**src/rtl/jk_seq_pkg.sv**
```systemverilog
// Shared definitions for the JK bank sequencer: command encodings, FSM states
// and the command-to-J/K mapping used when driving the bank.
package jk_seq_pkg;

    typedef enum logic [1:0] {
        CMD_HOLD   = 2'b00,
        CMD_RESET  = 2'b01,
        CMD_SET    = 2'b10,
        CMD_TOGGLE = 2'b11
    } cmd_e;

    typedef enum logic [2:0] {
        ST_IDLE    = 3'd0,
        ST_SETUP   = 3'd1,
        ST_PULSE   = 3'd2,
        ST_RELEASE = 3'd3,
        ST_CHECK   = 3'd4
    } state_e;

    // Returns {J,K} for a selected cell under the given command.
    function automatic logic [1:0] cmd_to_jk(input cmd_e cmd);
        logic [1:0] jk;
        case (cmd)
            CMD_RESET:  jk = 2'b01;
            CMD_SET:    jk = 2'b10;
            CMD_TOGGLE: jk = 2'b11;
            default:    jk = 2'b00;
        endcase
        return jk;
    endfunction

endpackage

```
**src/rtl/jk_key_debounce.sv**
```systemverilog
// Push-button front end: two-flop synchroniser for the asynchronous active-low
// key, a stability counter, and a one-cycle pulse when a press is accepted.
module jk_key_debounce
    import jk_seq_pkg::*;
#(
    parameter int DEB_CYCLES = 16
) (
    input  logic clk,
    input  logic rst,
    input  logic key,
    output logic press
);

    localparam int CNT_W = (DEB_CYCLES > 1) ? $clog2(DEB_CYCLES + 1) : 1;

    logic             sync1_q, sync1_d;
    logic             sync2_q, sync2_d;
    logic             stable_q, stable_d;
    logic [CNT_W-1:0] cnt_q, cnt_d;
    logic             press_q, press_d;
    logic             pressed;

    // A new level is accepted only after it differs from the stable state for
    // DEB_CYCLES consecutive cycles; any return to the stable level restarts it.
    always_comb begin
        sync1_d  = key;
        sync2_d  = sync1_q;
        pressed  = ~sync2_q;
        stable_d = stable_q;
        cnt_d    = '0;
        press_d  = 1'b0;
        if (pressed != stable_q) begin
            if (cnt_q == CNT_W'(DEB_CYCLES - 1)) begin
                stable_d = pressed;
                press_d  = pressed;
            end else begin
                cnt_d = cnt_q + CNT_W'(1);
            end
        end
    end

    // Synchroniser and debounce state; reset leaves the key seen as released.
    always_ff @(posedge clk) begin
        if (rst) begin
            sync1_q  <= 1'b1;
            sync2_q  <= 1'b1;
            stable_q <= 1'b0;
            cnt_q    <= '0;
            press_q  <= 1'b0;
        end else begin
            sync1_q  <= sync1_d;
            sync2_q  <= sync2_d;
            stable_q <= stable_d;
            cnt_q    <= cnt_d;
            press_q  <= press_d;
        end
    end

    assign press = press_q;

endmodule

```
**src/rtl/jk_bank_sequencer.sv**
```systemverilog
// Sequencer for a bank of master-slave JK cells. Each trigger runs
// SETUP -> PULSE -> RELEASE -> CHECK, tracks the expected bank contents and
// flags mismatches on bits that have been set or reset at least once.
// Optional auto-tick stepping is compiled in with `define JK_SEQ_AUTO_EN.
module jk_bank_sequencer
    import jk_seq_pkg::*;
#(
    parameter int N          = 4,
    parameter int DEB_CYCLES = 16,
    parameter int PULSE_W    = 2,
    parameter int AUTO_DIV   = 50_000_000
) (
    input  logic         clk,
    input  logic         rst,
    input  logic         key,
    input  logic [1:0]   mode,
    input  logic [N-1:0] sel,
    input  logic         auto_en,
    input  logic [N-1:0] q_fb,
    output logic [N-1:0] j,
    output logic [N-1:0] k,
    output logic         jk_clk,
    output logic         busy,
    output logic         done,
    output logic         err,
    output logic         overrun,
    output logic [7:0]   step_cnt
);

    localparam int PW_W = (PULSE_W > 1) ? $clog2(PULSE_W) : 1;

    logic key_press;
    logic trigger;

    jk_key_debounce #(
        .DEB_CYCLES(DEB_CYCLES)
    ) u_debounce (
        .clk  (clk),
        .rst  (rst),
        .key  (key),
        .press(key_press)
    );

`ifdef JK_SEQ_AUTO_EN
    localparam int DIV_W = (AUTO_DIV > 1) ? $clog2(AUTO_DIV) : 1;

    logic [DIV_W-1:0] div_q, div_d;
    logic             tick;

    // Free-running divider producing one tick every AUTO_DIV cycles while enabled.
    always_comb begin
        div_d = div_q;
        tick  = 1'b0;
        if (!auto_en) begin
            div_d = '0;
        end else if (div_q == DIV_W'(AUTO_DIV - 1)) begin
            div_d = '0;
            tick  = 1'b1;
        end else begin
            div_d = div_q + DIV_W'(1);
        end
    end

    // Divider register, cleared by reset.
    always_ff @(posedge clk) begin
        if (rst) begin
            div_q <= '0;
        end else begin
            div_q <= div_d;
        end
    end

    assign trigger = key_press | tick;
`else
    localparam int unused_auto_div = AUTO_DIV;
    logic unused_auto_en;

    assign unused_auto_en = auto_en;
    assign trigger        = key_press;
`endif

    state_e          state_q, state_d;
    logic [PW_W-1:0] pulse_cnt_q, pulse_cnt_d;
    cmd_e            mode_q, mode_d;
    logic [N-1:0]    sel_q, sel_d;
    logic [N-1:0]    exp_q, exp_d;
    logic [N-1:0]    valid_q, valid_d;
    logic [N-1:0]    j_q, j_d;
    logic [N-1:0]    k_q, k_d;
    logic            jk_clk_q, jk_clk_d;
    logic            busy_q, busy_d;
    logic            done_q, done_d;
    logic            err_q, err_d;
    logic            overrun_q, overrun_d;
    logic [7:0]      step_cnt_q, step_cnt_d;
    logic [1:0]      jk_bits;
    logic            drive;

    // Next-state logic, expected-state model, checking and the bank drive.
    // Outputs are decoded from the next state and registered so the bank
    // clock comes straight from a flop.
    always_comb begin
        state_d     = state_q;
        pulse_cnt_d = pulse_cnt_q;
        mode_d      = mode_q;
        sel_d       = sel_q;
        exp_d       = exp_q;
        valid_d     = valid_q;
        err_d       = err_q;
        overrun_d   = overrun_q;
        step_cnt_d  = step_cnt_q;
        jk_bits     = 2'b00;
        drive       = 1'b0;
        j_d         = '0;
        k_d         = '0;
        jk_clk_d    = 1'b0;
        busy_d      = 1'b0;
        done_d      = 1'b0;

        case (state_q)
            ST_IDLE: begin
                if (trigger) begin
                    mode_d  = cmd_e'(mode);
                    sel_d   = sel;
                    state_d = ST_SETUP;
                end
            end
            ST_SETUP: begin
                pulse_cnt_d = '0;
                state_d     = ST_PULSE;
            end
            ST_PULSE: begin
                if (pulse_cnt_q == PW_W'(PULSE_W - 1)) begin
                    state_d = ST_RELEASE;
                end else begin
                    pulse_cnt_d = pulse_cnt_q + PW_W'(1);
                end
            end
            ST_RELEASE: begin
                state_d = ST_CHECK;
                case (mode_q)
                    CMD_SET: begin
                        exp_d   = exp_q | sel_q;
                        valid_d = valid_q | sel_q;
                    end
                    CMD_RESET: begin
                        exp_d   = exp_q & ~sel_q;
                        valid_d = valid_q | sel_q;
                    end
                    CMD_TOGGLE: begin
                        exp_d = exp_q ^ sel_q;
                    end
                    default: begin
                        exp_d = exp_q;
                    end
                endcase
            end
            ST_CHECK: begin
                if (|(valid_q & (q_fb ^ exp_q))) begin
                    err_d = 1'b1;
                end
                step_cnt_d = step_cnt_q + 8'd1;
                state_d    = ST_IDLE;
            end
            default: begin
                state_d = ST_IDLE;
            end
        endcase

        if (trigger && (state_q != ST_IDLE)) begin
            overrun_d = 1'b1;
        end

        jk_bits  = cmd_to_jk(mode_d);
        drive    = (state_d == ST_SETUP) || (state_d == ST_PULSE) ||
                   (state_d == ST_RELEASE);
        j_d      = drive ? (sel_d & {N{jk_bits[1]}}) : '0;
        k_d      = drive ? (sel_d & {N{jk_bits[0]}}) : '0;
        jk_clk_d = (state_d == ST_PULSE);
        busy_d   = (state_d != ST_IDLE);
        done_d   = (state_d == ST_CHECK);
    end

    // Sequencer registers; reset aborts any step and drops the bank clock at once.
    always_ff @(posedge clk) begin
        if (rst) begin
            state_q     <= ST_IDLE;
            pulse_cnt_q <= '0;
            mode_q      <= CMD_HOLD;
            sel_q       <= '0;
            exp_q       <= '0;
            valid_q     <= '0;
            err_q       <= 1'b0;
            overrun_q   <= 1'b0;
            step_cnt_q  <= 8'd0;
            j_q         <= '0;
            k_q         <= '0;
            jk_clk_q    <= 1'b0;
            busy_q      <= 1'b0;
            done_q      <= 1'b0;
        end else begin
            state_q     <= state_d;
            pulse_cnt_q <= pulse_cnt_d;
            mode_q      <= mode_d;
            sel_q       <= sel_d;
            exp_q       <= exp_d;
            valid_q     <= valid_d;
            err_q       <= err_d;
            overrun_q   <= overrun_d;
            step_cnt_q  <= step_cnt_d;
            j_q         <= j_d;
            k_q         <= k_d;
            jk_clk_q    <= jk_clk_d;
            busy_q      <= busy_d;
            done_q      <= done_d;
        end
    end

    assign j        = j_q;
    assign k        = k_q;
    assign jk_clk   = jk_clk_q;
    assign busy     = busy_q;
    assign done     = done_q;
    assign err      = err_q;
    assign overrun  = overrun_q;
    assign step_cnt = step_cnt_q;

endmodule
```
**config.mk**
```make
export PLATFORM = asap7
export DESIGN_NAME = jk_bank_sequencer
export DESIGN_NICKNAME = d
export VERILOG_FILES = /design/src/rtl/jk_seq_pkg.sv /design/src/rtl/jk_key_debounce.sv /design/src/rtl/jk_bank_sequencer.sv
export SDC_FILE = /design/constraint.sdc
export NUM_CORES = 1
export LEC_CHECK = 0
export CORE_UTILIZATION = 34
export CORNER = WC
export DETAILED_ROUTE_END_ITERATION = 10
export DONT_BUFFER_PORTS = 1
export HOLD_SLACK_MARGIN = 8.0
export PLACE_DENSITY = 0.55
export SLEW_MARGIN = 20
export SYNTH_ARGS = -nofsm -noshare
export SYNTH_HDL_FRONTEND = slang
export SYNTH_HIERARCHICAL = 1
export SYNTH_MINIMUM_KEEP_SIZE = 0
export SYNTH_SLANG_ARGS = --single-unit
```
**constraint.sdc**
```tcl
# times in ps, capacitances in fF
create_clock -name clk -period 440 [get_ports clk]
set_input_delay 88 -clock clk [delete_from_list [all_inputs] [get_ports clk]]
set_output_delay 88 -clock clk [all_outputs]
set_load 2 [all_outputs]
```
**asap7_excerpts/config.mk**
```make
# From asap7/config.mk (excerpt)
# The design's config.mk overrides what is set with ?=.
export DONT_USE_CELLS          = *x1p*_ASAP7* *xp*_ASAP7*
export DONT_USE_CELLS          += SDF* ICG*
export IO_PLACER_H             ?= M4
export IO_PLACER_V             ?= M5
export PLACE_DENSITY ?= 0.60
export MIN_ROUTING_LAYER       ?= M2
export MIN_CLK_ROUTING_LAYER   ?= M4
export MAX_ROUTING_LAYER       ?= M7
```
**asap7_excerpts/tech.lef**
```lef
# From asap7/lef/asap7_tech_1x_201209.lef (excerpt)
LAYER M2
  TYPE ROUTING ;
  DIRECTION HORIZONTAL ;
  WIDTH 0.018 ;
  PITCH 0.045 0.036 ;
END M2
LAYER M3
  TYPE ROUTING ;
  DIRECTION VERTICAL ;
  PITCH 0.036 ;
  WIDTH 0.018 ;
END M3
LAYER M4
  TYPE ROUTING ;
  DIRECTION HORIZONTAL ;
  PITCH 0.048 ;
  WIDTH 0.024 ;
END M4
LAYER M5
  TYPE ROUTING ;
  DIRECTION VERTICAL ;
  PITCH 0.048 ;
  WIDTH 0.024 ;
END M5
LAYER M6
  TYPE ROUTING ;
  DIRECTION HORIZONTAL ;
  PITCH 0.064 ;
  WIDTH 0.032 ;
END M6
LAYER M7
  TYPE ROUTING ;
  DIRECTION VERTICAL ;
  PITCH 0.064 ;
  WIDTH 0.032 ;
  TYPE ROUTING ;
  DIRECTION VERTICAL ;
END M7
# From asap7/lef/asap7sc7p5t_28_R_1x_220121a.lef (excerpt)
SITE asap7sc7p5t
  CLASS CORE ;
  SIZE 0.054 BY 0.270 ;
END asap7sc7p5t
```
**asap7_excerpts/setRC.tcl**
```tcl
# From asap7/setRC.tcl (excerpt)
# kohm/um and fF/um, for estimates until the routed wires are extracted.
set_layer_rc -layer M2 -resistance 4.62311E-02 -capacitance 1.84542E-01
set_layer_rc -layer M3 -resistance 3.63251E-02 -capacitance 1.53955E-01
set_layer_rc -layer M4 -resistance 2.03083E-02 -capacitance 1.89434E-01
set_layer_rc -layer M5 -resistance 1.93005E-02 -capacitance 1.71593E-01
set_layer_rc -layer M6 -resistance 1.18619E-02 -capacitance 1.76146E-01
set_layer_rc -layer M7 -resistance 1.25311E-02 -capacitance 1.47030E-01
set_wire_rc -signal -resistance 3.23151E-02 -capacitance 1.73323E-01
set_wire_rc -clock -resistance 5.13971E-02 -capacitance 1.44549E-01
```
**asap7_excerpts/cells.lib**
```liberty
/* Parts of the Liberty data used for synthesis and timing (excerpt, values as in the source). It
   holds, for a selection of cell families, the type with the most instances after synthesis. It
   also covers part of the worst setup path after synthesis. Some of that path's arcs have their
   delay table, with only the index points near the path's slews and loads. Of an arc's conditions,
   only those that set its delay on the path are kept. Units and nominal conditions, the same in
   each file, are given once. Other cells, attributes and tables are omitted. */
/* asap7/lib/NLDM/asap7sc7p5t_INVBUF_RVT_SS_nldm_220122.lib.gz */
library (asap7sc7p5t_INVBUF_RVT_SS_nldm_211120) {
  delay_model : table_lookup;
  capacitive_load_unit (1,ff);
  leakage_power_unit : "1pW";
  time_unit : "1ps";
  voltage_unit : "1V";
  nom_temperature : 100;
  nom_voltage : 0.63;
  operating_conditions (PVT_0P63V_100C) {
    process : 1;
    temperature : 100;
    voltage : 0.63;
  }
  lu_table_template (delay_template_7x7_x1) {
    variable_1 : input_net_transition;
    variable_2 : total_output_net_capacitance;
  }
  cell (BUFx6f_ASAP7_75t_R) {
    area : 0.1458;
    pin (Y) {
      direction : output;
      function : "A";
      timing () {
        related_pin : "A";
        timing_sense : positive_unate;
        timing_type : combinational;
        cell_fall (delay_template_7x7_x1) {
          index_1 ("20, 40");
          index_2 ("5.76, 11.52");
          values ( \
            "32.1925, 37.8381", \
            "39.0962, 44.7122" \
          );
        }
      }
    }
    pin (A) {
      direction : input;
      capacitance : 1.11924;
      rise_capacitance : 1.11924;
      fall_capacitance : 1.11802;
    }
  }
  cell (INVx1_ASAP7_75t_R) {
    area : 0.04374;
    leakage_power () {
      value : 707.158;
    }
    pin (Y) {
      direction : output;
      function : "!A";
    }
    pin (A) {
      direction : input;
      capacitance : 0.578766;
      rise_capacitance : 0.578766;
      fall_capacitance : 0.578112;
    }
  }
}
/* asap7/lib/NLDM/asap7sc7p5t_OA_RVT_SS_nldm_211120.lib.gz */
library (asap7sc7p5t_OA_RVT_SS_nldm_211120) {
  cell (OA21x2_ASAP7_75t_R) {
    area : 0.10206;
    leakage_power () {
      value : 2495.68;
    }
    pin (Y) {
      direction : output;
      function : "(A1 * B) + (A2 * B)";
    }
    pin (A1) {
      direction : input;
      capacitance : 0.513005;
      rise_capacitance : 0.508331;
      fall_capacitance : 0.513005;
    }
    pin (A2) {
      direction : input;
      capacitance : 0.542924;
      rise_capacitance : 0.542924;
      fall_capacitance : 0.542145;
    }
    pin (B) {
      direction : input;
      capacitance : 0.531608;
      rise_capacitance : 0.531608;
      fall_capacitance : 0.525547;
    }
  }
}
/* asap7/lib/NLDM/asap7sc7p5t_SEQ_RVT_SS_nldm_220123.lib */
library (asap7sc7p5t_SEQ_RVT_SS_nldm_220123) {
  lu_table_template (delay_template_7x7) {
    variable_1 : input_net_transition;
    variable_2 : total_output_net_capacitance;
  }
  cell (DFFHQNx1_ASAP7_75t_R) {
    area : 0.2916;
    leakage_power () {
      value : 3148.24;
    }
    pin (QN) {
      direction : output;
      function : "IQN";
      timing () {
        related_pin : "CLK";
        timing_sense : non_unate;
        timing_type : rising_edge;
        cell_fall (delay_template_7x7) {
          index_1 ("5, 10");
          index_2 ("0.72, 1.44");
          values ( \
            "68.9433, 77.2515", \
            "70.7562, 79.0601" \
          );
        }
      }
    }
    pin (CLK) {
      direction : input;
      capacitance : 0.446638;
      rise_capacitance : 0.446567;
      fall_capacitance : 0.446638;
    }
    pin (D) {
      direction : input;
      capacitance : 0.524726;
      rise_capacitance : 0.524726;
      fall_capacitance : 0.518657;
    }
    ff (IQN,IQNN) {
      clocked_on : "CLK";
      next_state : "!D";
    }
  }
}
/* asap7/lib/NLDM/asap7sc7p5t_SIMPLE_RVT_SS_nldm_211120.lib.gz */
library (asap7sc7p5t_SIMPLE_RVT_SS_nldm_211120) {
  lu_table_template (delay_template_7x7_x1) {
    variable_1 : input_net_transition;
    variable_2 : total_output_net_capacitance;
  }
  cell (AND2x4_ASAP7_75t_R) {
    area : 0.1458;
    pin (Y) {
      direction : output;
      function : "(A * B)";
      timing () {
        related_pin : "B";
        timing_sense : positive_unate;
        timing_type : combinational;
        cell_rise (delay_template_7x7_x1) {
          index_1 ("20, 40");
          index_2 ("2.88, 5.76, 11.52");
          values ( \
            "31.7077, 37.3114, 47.2811", \
            "37.8685, 43.4613, 53.421" \
          );
        }
      }
    }
    pin (A) {
      direction : input;
      capacitance : 0.952813;
      rise_capacitance : 0.952813;
      fall_capacitance : 0.933266;
    }
    pin (B) {
      direction : input;
      capacitance : 0.914873;
      rise_capacitance : 0.914334;
      fall_capacitance : 0.914873;
    }
  }
  cell (AND3x1_ASAP7_75t_R) {
    area : 0.08748;
    leakage_power () {
      value : 1507.8;
    }
    pin (Y) {
      direction : output;
      function : "(A * B * C)";
    }
    pin (A) {
      direction : input;
      capacitance : 0.548668;
      rise_capacitance : 0.547046;
      fall_capacitance : 0.548668;
    }
    pin (B) {
      direction : input;
      capacitance : 0.511133;
      rise_capacitance : 0.511133;
      fall_capacitance : 0.501984;
    }
    pin (C) {
      direction : input;
      capacitance : 0.510343;
      rise_capacitance : 0.510343;
      fall_capacitance : 0.499426;
    }
  }
  cell (OR3x1_ASAP7_75t_R) {
    area : 0.08748;
    leakage_power () {
      value : 1201.74;
    }
    pin (Y) {
      direction : output;
      function : "(A) + (B) + (C)";
    }
    pin (A) {
      direction : input;
      capacitance : 0.549179;
      rise_capacitance : 0.549179;
      fall_capacitance : 0.548439;
    }
    pin (B) {
      direction : input;
      capacitance : 0.510903;
      rise_capacitance : 0.504309;
      fall_capacitance : 0.510903;
    }
    pin (C) {
      direction : input;
      capacitance : 0.511424;
      rise_capacitance : 0.50249;
      fall_capacitance : 0.511424;
    }
  }
  cell (OR4x2_ASAP7_75t_R) {
    area : 0.11664;
    pin (Y) {
      direction : output;
      function : "(A) + (B) + (C) + (D)";
      timing () {
        related_pin : "D";
        timing_sense : positive_unate;
        timing_type : combinational;
        cell_fall (delay_template_7x7_x1) {
          index_1 ("10, 20");
          index_2 ("2.88, 5.76");
          values ( \
            "78.9648, 90.3774", \
            "80.8113, 92.2387" \
          );
        }
      }
    }
    pin (A) {
      direction : input;
      capacitance : 0.552405;
      rise_capacitance : 0.552405;
      fall_capacitance : 0.549539;
    }
    pin (B) {
      direction : input;
      capacitance : 0.507768;
      rise_capacitance : 0.502004;
      fall_capacitance : 0.507768;
    }
    pin (C) {
      direction : input;
      capacitance : 0.505396;
      rise_capacitance : 0.498599;
      fall_capacitance : 0.505396;
    }
    pin (D) {
      direction : input;
      capacitance : 0.523285;
      rise_capacitance : 0.51394;
      fall_capacitance : 0.523285;
    }
  }
  cell (OR5x1_ASAP7_75t_R) {
    area : 0.11664;
    pin (Y) {
      direction : output;
      function : "(A) + (B) + (C) + (D) + (E)";
      timing () {
        related_pin : "D";
        timing_sense : positive_unate;
        timing_type : combinational;
        cell_fall (delay_template_7x7_x1) {
          index_1 ("20, 40");
          index_2 ("0.72, 1.44, 2.88");
          values ( \
            "72.6214, 79.7066, 90.896", \
            "75.9131, 82.9926, 94.1743" \
          );
        }
      }
    }
    pin (A) {
      direction : input;
      capacitance : 0.483058;
      rise_capacitance : 0.483058;
      fall_capacitance : 0.480976;
    }
    pin (B) {
      direction : input;
      capacitance : 0.434739;
      rise_capacitance : 0.428503;
      fall_capacitance : 0.434739;
    }
    pin (C) {
      direction : input;
      capacitance : 0.433194;
      rise_capacitance : 0.425076;
      fall_capacitance : 0.433194;
    }
    pin (D) {
      direction : input;
      capacitance : 0.434474;
      rise_capacitance : 0.424912;
      fall_capacitance : 0.434474;
    }
    pin (E) {
      direction : input;
      capacitance : 0.47167;
      rise_capacitance : 0.461119;
      fall_capacitance : 0.47167;
    }
  }
  cell (XNOR2x1_ASAP7_75t_R) {
    area : 0.17496;
    pin (Y) {
      direction : output;
      function : "(A * B) + (!A * !B)";
      timing () {
        related_pin : "B";
        timing_sense : negative_unate;
        timing_type : combinational;
        when : "!A";
        cell_rise (delay_template_7x7_x1) {
          index_1 ("20, 40");
          index_2 ("0.72, 1.44");
          values ( \
            "18.6137, 23.3377", \
            "22.6811, 28.1263" \
          );
        }
      }
    }
    pin (A) {
      direction : input;
      capacitance : 1.3931;
      rise_capacitance : 1.38115;
      fall_capacitance : 1.3931;
    }
    pin (B) {
      direction : input;
      capacitance : 1.40192;
      rise_capacitance : 1.39616;
      fall_capacitance : 1.40192;
    }
  }
}
```
Cells and area after synthesis, for the excerpt's cell types
{"lib_cell": "DFFHQNx1", "n": 47, "total_area_um2": 13.705}
{"lib_cell": "INVx1", "n": 37, "total_area_um2": 1.618}
{"lib_cell": "AND3x1", "n": 25, "total_area_um2": 2.187}
{"lib_cell": "OR3x1", "n": 21, "total_area_um2": 1.837}
{"lib_cell": "OA21x2", "n": 18, "total_area_um2": 1.837}
{"lib_cell": "OR4x2", "n": 3, "total_area_um2": 0.350}
{"lib_cell": "BUFx6f", "n": 2, "total_area_um2": 0.292}
{"lib_cell": "XNOR2x1", "n": 1, "total_area_um2": 0.175}
{"lib_cell": "AND2x4", "n": 1, "total_area_um2": 0.146}
{"lib_cell": "OR5x1", "n": 1, "total_area_um2": 0.117}
{"lib_cell": "other types (17)", "n": 84, "total_area_um2": 8.588}
{"lib_cell": "total", "n": 240, "total_area_um2": 30.851}

Worst setup path after synthesis, arc by arc
OpenSTA, ideal clock, no wires.
{"block": "synth_launch", "path_type": "register -> register", "launch_clock_arrival_ps": 0.0}
{"lib_cell": "DFFHQNx1", "pins": "CLK->QN", "edge_in_out": "rise->fall", "in_slew_ps": 0.0, "output_load_fF": 1.12, "arc_delay_ps": 71.7}
{"lib_cell": "BUFx6f", "pins": "A->Y", "edge_in_out": "fall->fall", "in_slew_ps": 35.8, "output_load_fF": 6.50, "arc_delay_ps": 38.4}
{"lib_cell": "OR4x2", "pins": "D->Y", "edge_in_out": "fall->fall", "in_slew_ps": 18.7, "output_load_fF": 3.32, "arc_delay_ps": 82.3}
{"lib_cell": "OR5x1", "pins": "D->Y", "edge_in_out": "fall->fall", "in_slew_ps": 38.5, "output_load_fF": 1.90, "arc_delay_ps": 86.3}
{"lib_cell": "XNOR2x1", "pins": "B->Y", "edge_in_out": "fall->rise", "in_slew_ps": 39.1, "output_load_fF": 0.91, "arc_delay_ps": 24.0}
{"lib_cell": "AND2x4", "pins": "B->Y", "edge_in_out": "rise->rise", "in_slew_ps": 31.4, "output_load_fF": 0.52, "arc_delay_ps": 30.6}
{"block": "synth_capture", "t_arrival_ps": 333.3, "required_ps": 412.4, "path_slack_ps": 79.1}

==> metrics.log <==
INFO  metric floorplan.io_pins = 35
INFO  metric achievable-frequency = 2530 MHz
INFO  metric critical_path.startpoint_type = flip-flop
INFO  metric post_dp_cell_area = 31.7 µm²
INFO  metric worst_slack = 44.8 ps
INFO  metric grt.total_usage = 4.62%
INFO  metric power-per-cell-area = 4730 nW/µm²
INFO  metric clkLatencyLatePin = 87 ps
INFO  metric grt_pass1_vias = 1,664
INFO  metric synthesis.instances = 240
INFO  metric wire_length_of_the_first_global_routing_pass = 778 µm
INFO  metric avgSynthCellArea = 0.129 µm²
INFO  metric layout_worst_path_cycle_share = 89.8%
INFO  metric crit_arrival = 458 ps
INFO  metric required = 503 ps
INFO  metric holdPathEnd = j[2]$_SDFF_PP0_
INFO  metric clk_root_buffer_cell = BUFx2_ASAP7_75t_R
INFO  metric routabilityCongestion = 0.489
INFO  metric cts_tree = done
INFO  metric static-leakage-power = 419 nW
INFO  metric grt_setup_unrepaired = no
INFO  metric tightest_slew = 160 ps
INFO  metric synth_simple_gate_area_share = 25.0%
INFO  metric setup_viol_count_final = 0
INFO  metric post_route_setup_tns = 0 ps
INFO  metric max_cap_violations = 0
INFO  metric holdPathStages = 2
INFO  metric routed-via-count = 1,845
INFO  metric postCtsHoldBufs = 2
INFO  metric hp-class = in2reg
INFO  metric die-height = 11.5 µm
INFO  metric final_net_count = 256
INFO  metric clock_path_buffers = 2
INFO  metric post_cts_resized = 0
INFO  metric m4_usage = 2.30%
INFO  metric cts.reportedPaths.clkPinSlew = 68 ps
INFO  metric flop_and_latch_count_out_of_synthesis = 47
INFO  metric final_area = 33.3 µm²
INFO  metric drtPass1Iterations = 2
INFO  metric clock_sinks = 47
INFO  metric xor_xnor_share_of_the_synthesized_area = 4.73%
INFO  metric worst_clock_skew = 11.1 ps
INFO  metric worst_ir_drop_on_vdd = 1090 µV
INFO  metric regToRegStartpoint = state_q[1]$_SDFF_PP0_
INFO  metric seq_area_frac_synth = 44.4%
INFO  metric reg2reg_slack = 45 ps
INFO  metric area_delta_synth_final = 7.99%
INFO  metric global_route.usage.m2 = 9.85%
INFO  metric count_of_unique_library_cells_instantiated_by_yosys = 27
INFO  metric start_point_of_the_worst_min_delay_path = mode[1]
INFO  metric finalHoldViolCount = 0
INFO  metric detail_route.drc_violations = 0
INFO  metric post_synthesis_compound_gate_area_fraction = 15.5%
INFO  metric criticalPathCategory = reg2reg
INFO  metric drt_iter0_drc = 35
INFO  metric worst_slew_margin_rel = 50.1%
INFO  metric place_worst_setup_slack = 58.3 ps
INFO  metric design.core.area = 86.8 µm²
INFO  metric crit-reg2reg-capture = sel_q[1]$_SDFF_PP0_
INFO  metric outcome = finished, final reports clean
INFO  metric place.port_buffers = 0
INFO  metric proportion_of_layout_cells_with_a_drive_suffix_above_1 = 30.9%
INFO  metric synth.yosys.warnings = 33
INFO  metric synth_nets = 254
INFO  metric die_area = 133 µm²
INFO  metric final_antenna_net_count = 0
INFO  metric total_cts_buffers = 5
INFO  metric synthAdderAreaFrac = 0%
INFO  metric report.final.slew_viol_count = 0
INFO  metric antenna_cells = 0
INFO  metric die_width = 11.5 µm
INFO  metric avgRoutedWirePerCell = 1.59 µm
INFO  metric floorplan.rows = 34
INFO  metric fin_crit = 395 ps
INFO  metric timing.hold.ws = 21.1 ps
INFO  metric grt-ovfl-total = 0
INFO  metric initial_util = 35.6%
INFO  metric post_detailed_routing_wire_length = 493 µm
INFO  metric post_cts_setup_buffer_count = 0
INFO  metric detailed_placement_wirelength_estimate = 350 µm
INFO  metric synth_area = 30.9 µm²
INFO  metric layer_carrying_the_most_global_route_usage = M2
INFO  metric cts.htree.levels = 2
INFO  metric synth_comb_area_leader = simple AND/OR/NAND/NOR gates
INFO  metric grt_max_degree = 22
INFO  metric grt_util_m3 = 8.43%
INFO  metric cell_depth_of_the_worst_flop_to_flop_path = 3
INFO  metric layout.core_utilization = 38.4%
INFO  metric worstPathMaxFanout = 14
INFO  metric critical_path.endpoint_type = flip-flop
INFO  metric vias_per_cell = 5.93
==> through the flow <==
step,power (W),std cells
4_1_cts,0.000159,305
3_5_place_dp,0.000106,295
2_1_floorplan,0.000107,240
6_report,0.000158,311
3_3_place_gp,0.000106,295
5_1_grt,0.000163,311
==> Yosys cell counts (all sizes together) <==
cell type / instances / share of area, %
XNOR2: 3 / 1.6
NOR2: 6 / 1.7
AND2: 5 / 1.6
AOI211: 1 / 0.57
AND3: 27 / 7.8
OR3: 21 / 6.0
OAI21: 8 / 3.0
AND5: 1 / 0.95
AO21: 7 / 2.0
OR5: 1 / 0.38
DFFHQN: 47 / 44
XOR2: 6 / 3.1
OR2: 4 / 1.1
OA22: 2 / 0.95
INV: 39 / 5.6
AND4: 1 / 0.38
NAND2: 13 / 3.7
OR4: 4 / 1.5
OA21: 18 / 6.0
OA211: 8 / 3.0
BUF: 18 / 4.7
==> sequential cells by signal (all words and copies together), names as in the netlist, 2 cells and up <==
signal and count:
sel_q 4, j 4, mode_q 2, step_cnt 8
exp_q 4, valid_q 4, u_debounce/cnt_q 5, k 4
state_q 2
==> critical path: stages (launching register included) <==
cell,delay (ps)
DFFHQNx1_ASAP7_75t_R,110
NAND2x1_ASAP7_75t_R,90
OR3x1_ASAP7_75t_R,106
OA211x2_ASAP7_75t_R,65
==> cells by family after synthesis <==
kind of cell | Yosys count
AND/OR/NAND/NOR | 83
buffers and inverters | 57
flip-flops | 47
AO/OA/AOI/OAI | 44
XOR/XNOR | 9
==> layer usage <==
metal,vias to the layer above,wire (µm)
M7,-,0
M6,0,0
M5,0,23
M4,28,40
M3,74,224
M2,960,204
M1,783,-
==> placed cells by master, fill, tap and decap left out <==
cell type                 instances
AND3x1_ASAP7_75t_R               25
BUFx10_ASAP7_75t_R                1
AND5x2_ASAP7_75t_R                1
OR3x1_ASAP7_75t_R                21
XOR2x2_ASAP7_75t_R                6
OR4x2_ASAP7_75t_R                 3
AND2x2_ASAP7_75t_R                4
INVx5_ASAP7_75t_R                 1
AO21x1_ASAP7_75t_R                7
INVx1_ASAP7_75t_R                37
NAND2x1_ASAP7_75t_R              13
AND2x4_ASAP7_75t_R                1
OR2x2_ASAP7_75t_R                 4
OA22x2_ASAP7_75t_R                2
OA21x2_ASAP7_75t_R               18
XNOR2x1_ASAP7_75t_R               1
OAI21x1_ASAP7_75t_R               8
AND4x2_ASAP7_75t_R                1
DFFHQNx1_ASAP7_75t_R             47
CKINVDCx5p33_ASAP7_75t_R          1
BUFx2_ASAP7_75t_R                18
OA211x2_ASAP7_75t_R               8
OR5x1_ASAP7_75t_R                 1
NOR2x1_ASAP7_75t_R                6
OR4x1_ASAP7_75t_R                 1
AND3x2_ASAP7_75t_R                2
XNOR2x2_ASAP7_75t_R               2
AOI211x1_ASAP7_75t_R              1
INVx2_ASAP7_75t_R                 2
==> layout make-up <==
cell class / instances / area (µm²)
Fill cell: 445 / 53.4
Multi-Input combinational cell: 136 / 14.0
Sequential cell: 47 / 13.7
Tap cell: 68 / 1.98
Inverter: 39 / 1.74
Timing Repair Buffer: 13 / 0.948
Clock buffer: 6 / 0.569
Clock inverter: 2 / 0.423
==> worst max path at each step <==
stage	startpoint	end	slack, ps
after floorplan	done$_SDFF_PP0_	step_cnt[7]$_SDFFE_PP0P_	79
after global placement	state_q[1]$_SDFF_PP0_	sel_q[1]$_SDFF_PP0_	59
after detailed placement	state_q[1]$_SDFF_PP0_	sel_q[0]$_SDFF_PP0_	58
after CTS	state_q[1]$_SDFF_PP0_	sel_q[1]$_SDFF_PP0_	45
after global routing	state_q[1]$_SDFF_PP0_	sel_q[2]$_SDFF_PP0_	30
final	state_q[1]$_SDFF_PP0_	sel_q[1]$_SDFF_PP0_	45
==> report_power, final <==
group          internal [W]    total, W  leakage (nW)  switching (W)
registers         0.0000992   0.0000995           119    0.000000229
clock network     0.0000196   0.0000541          12.6      0.0000345
logic            0.00000186  0.00000404           288     0.00000188
total              0.000121    0.000158           419      0.0000366
No activity file was read; power rests on OpenSTA's default activity.
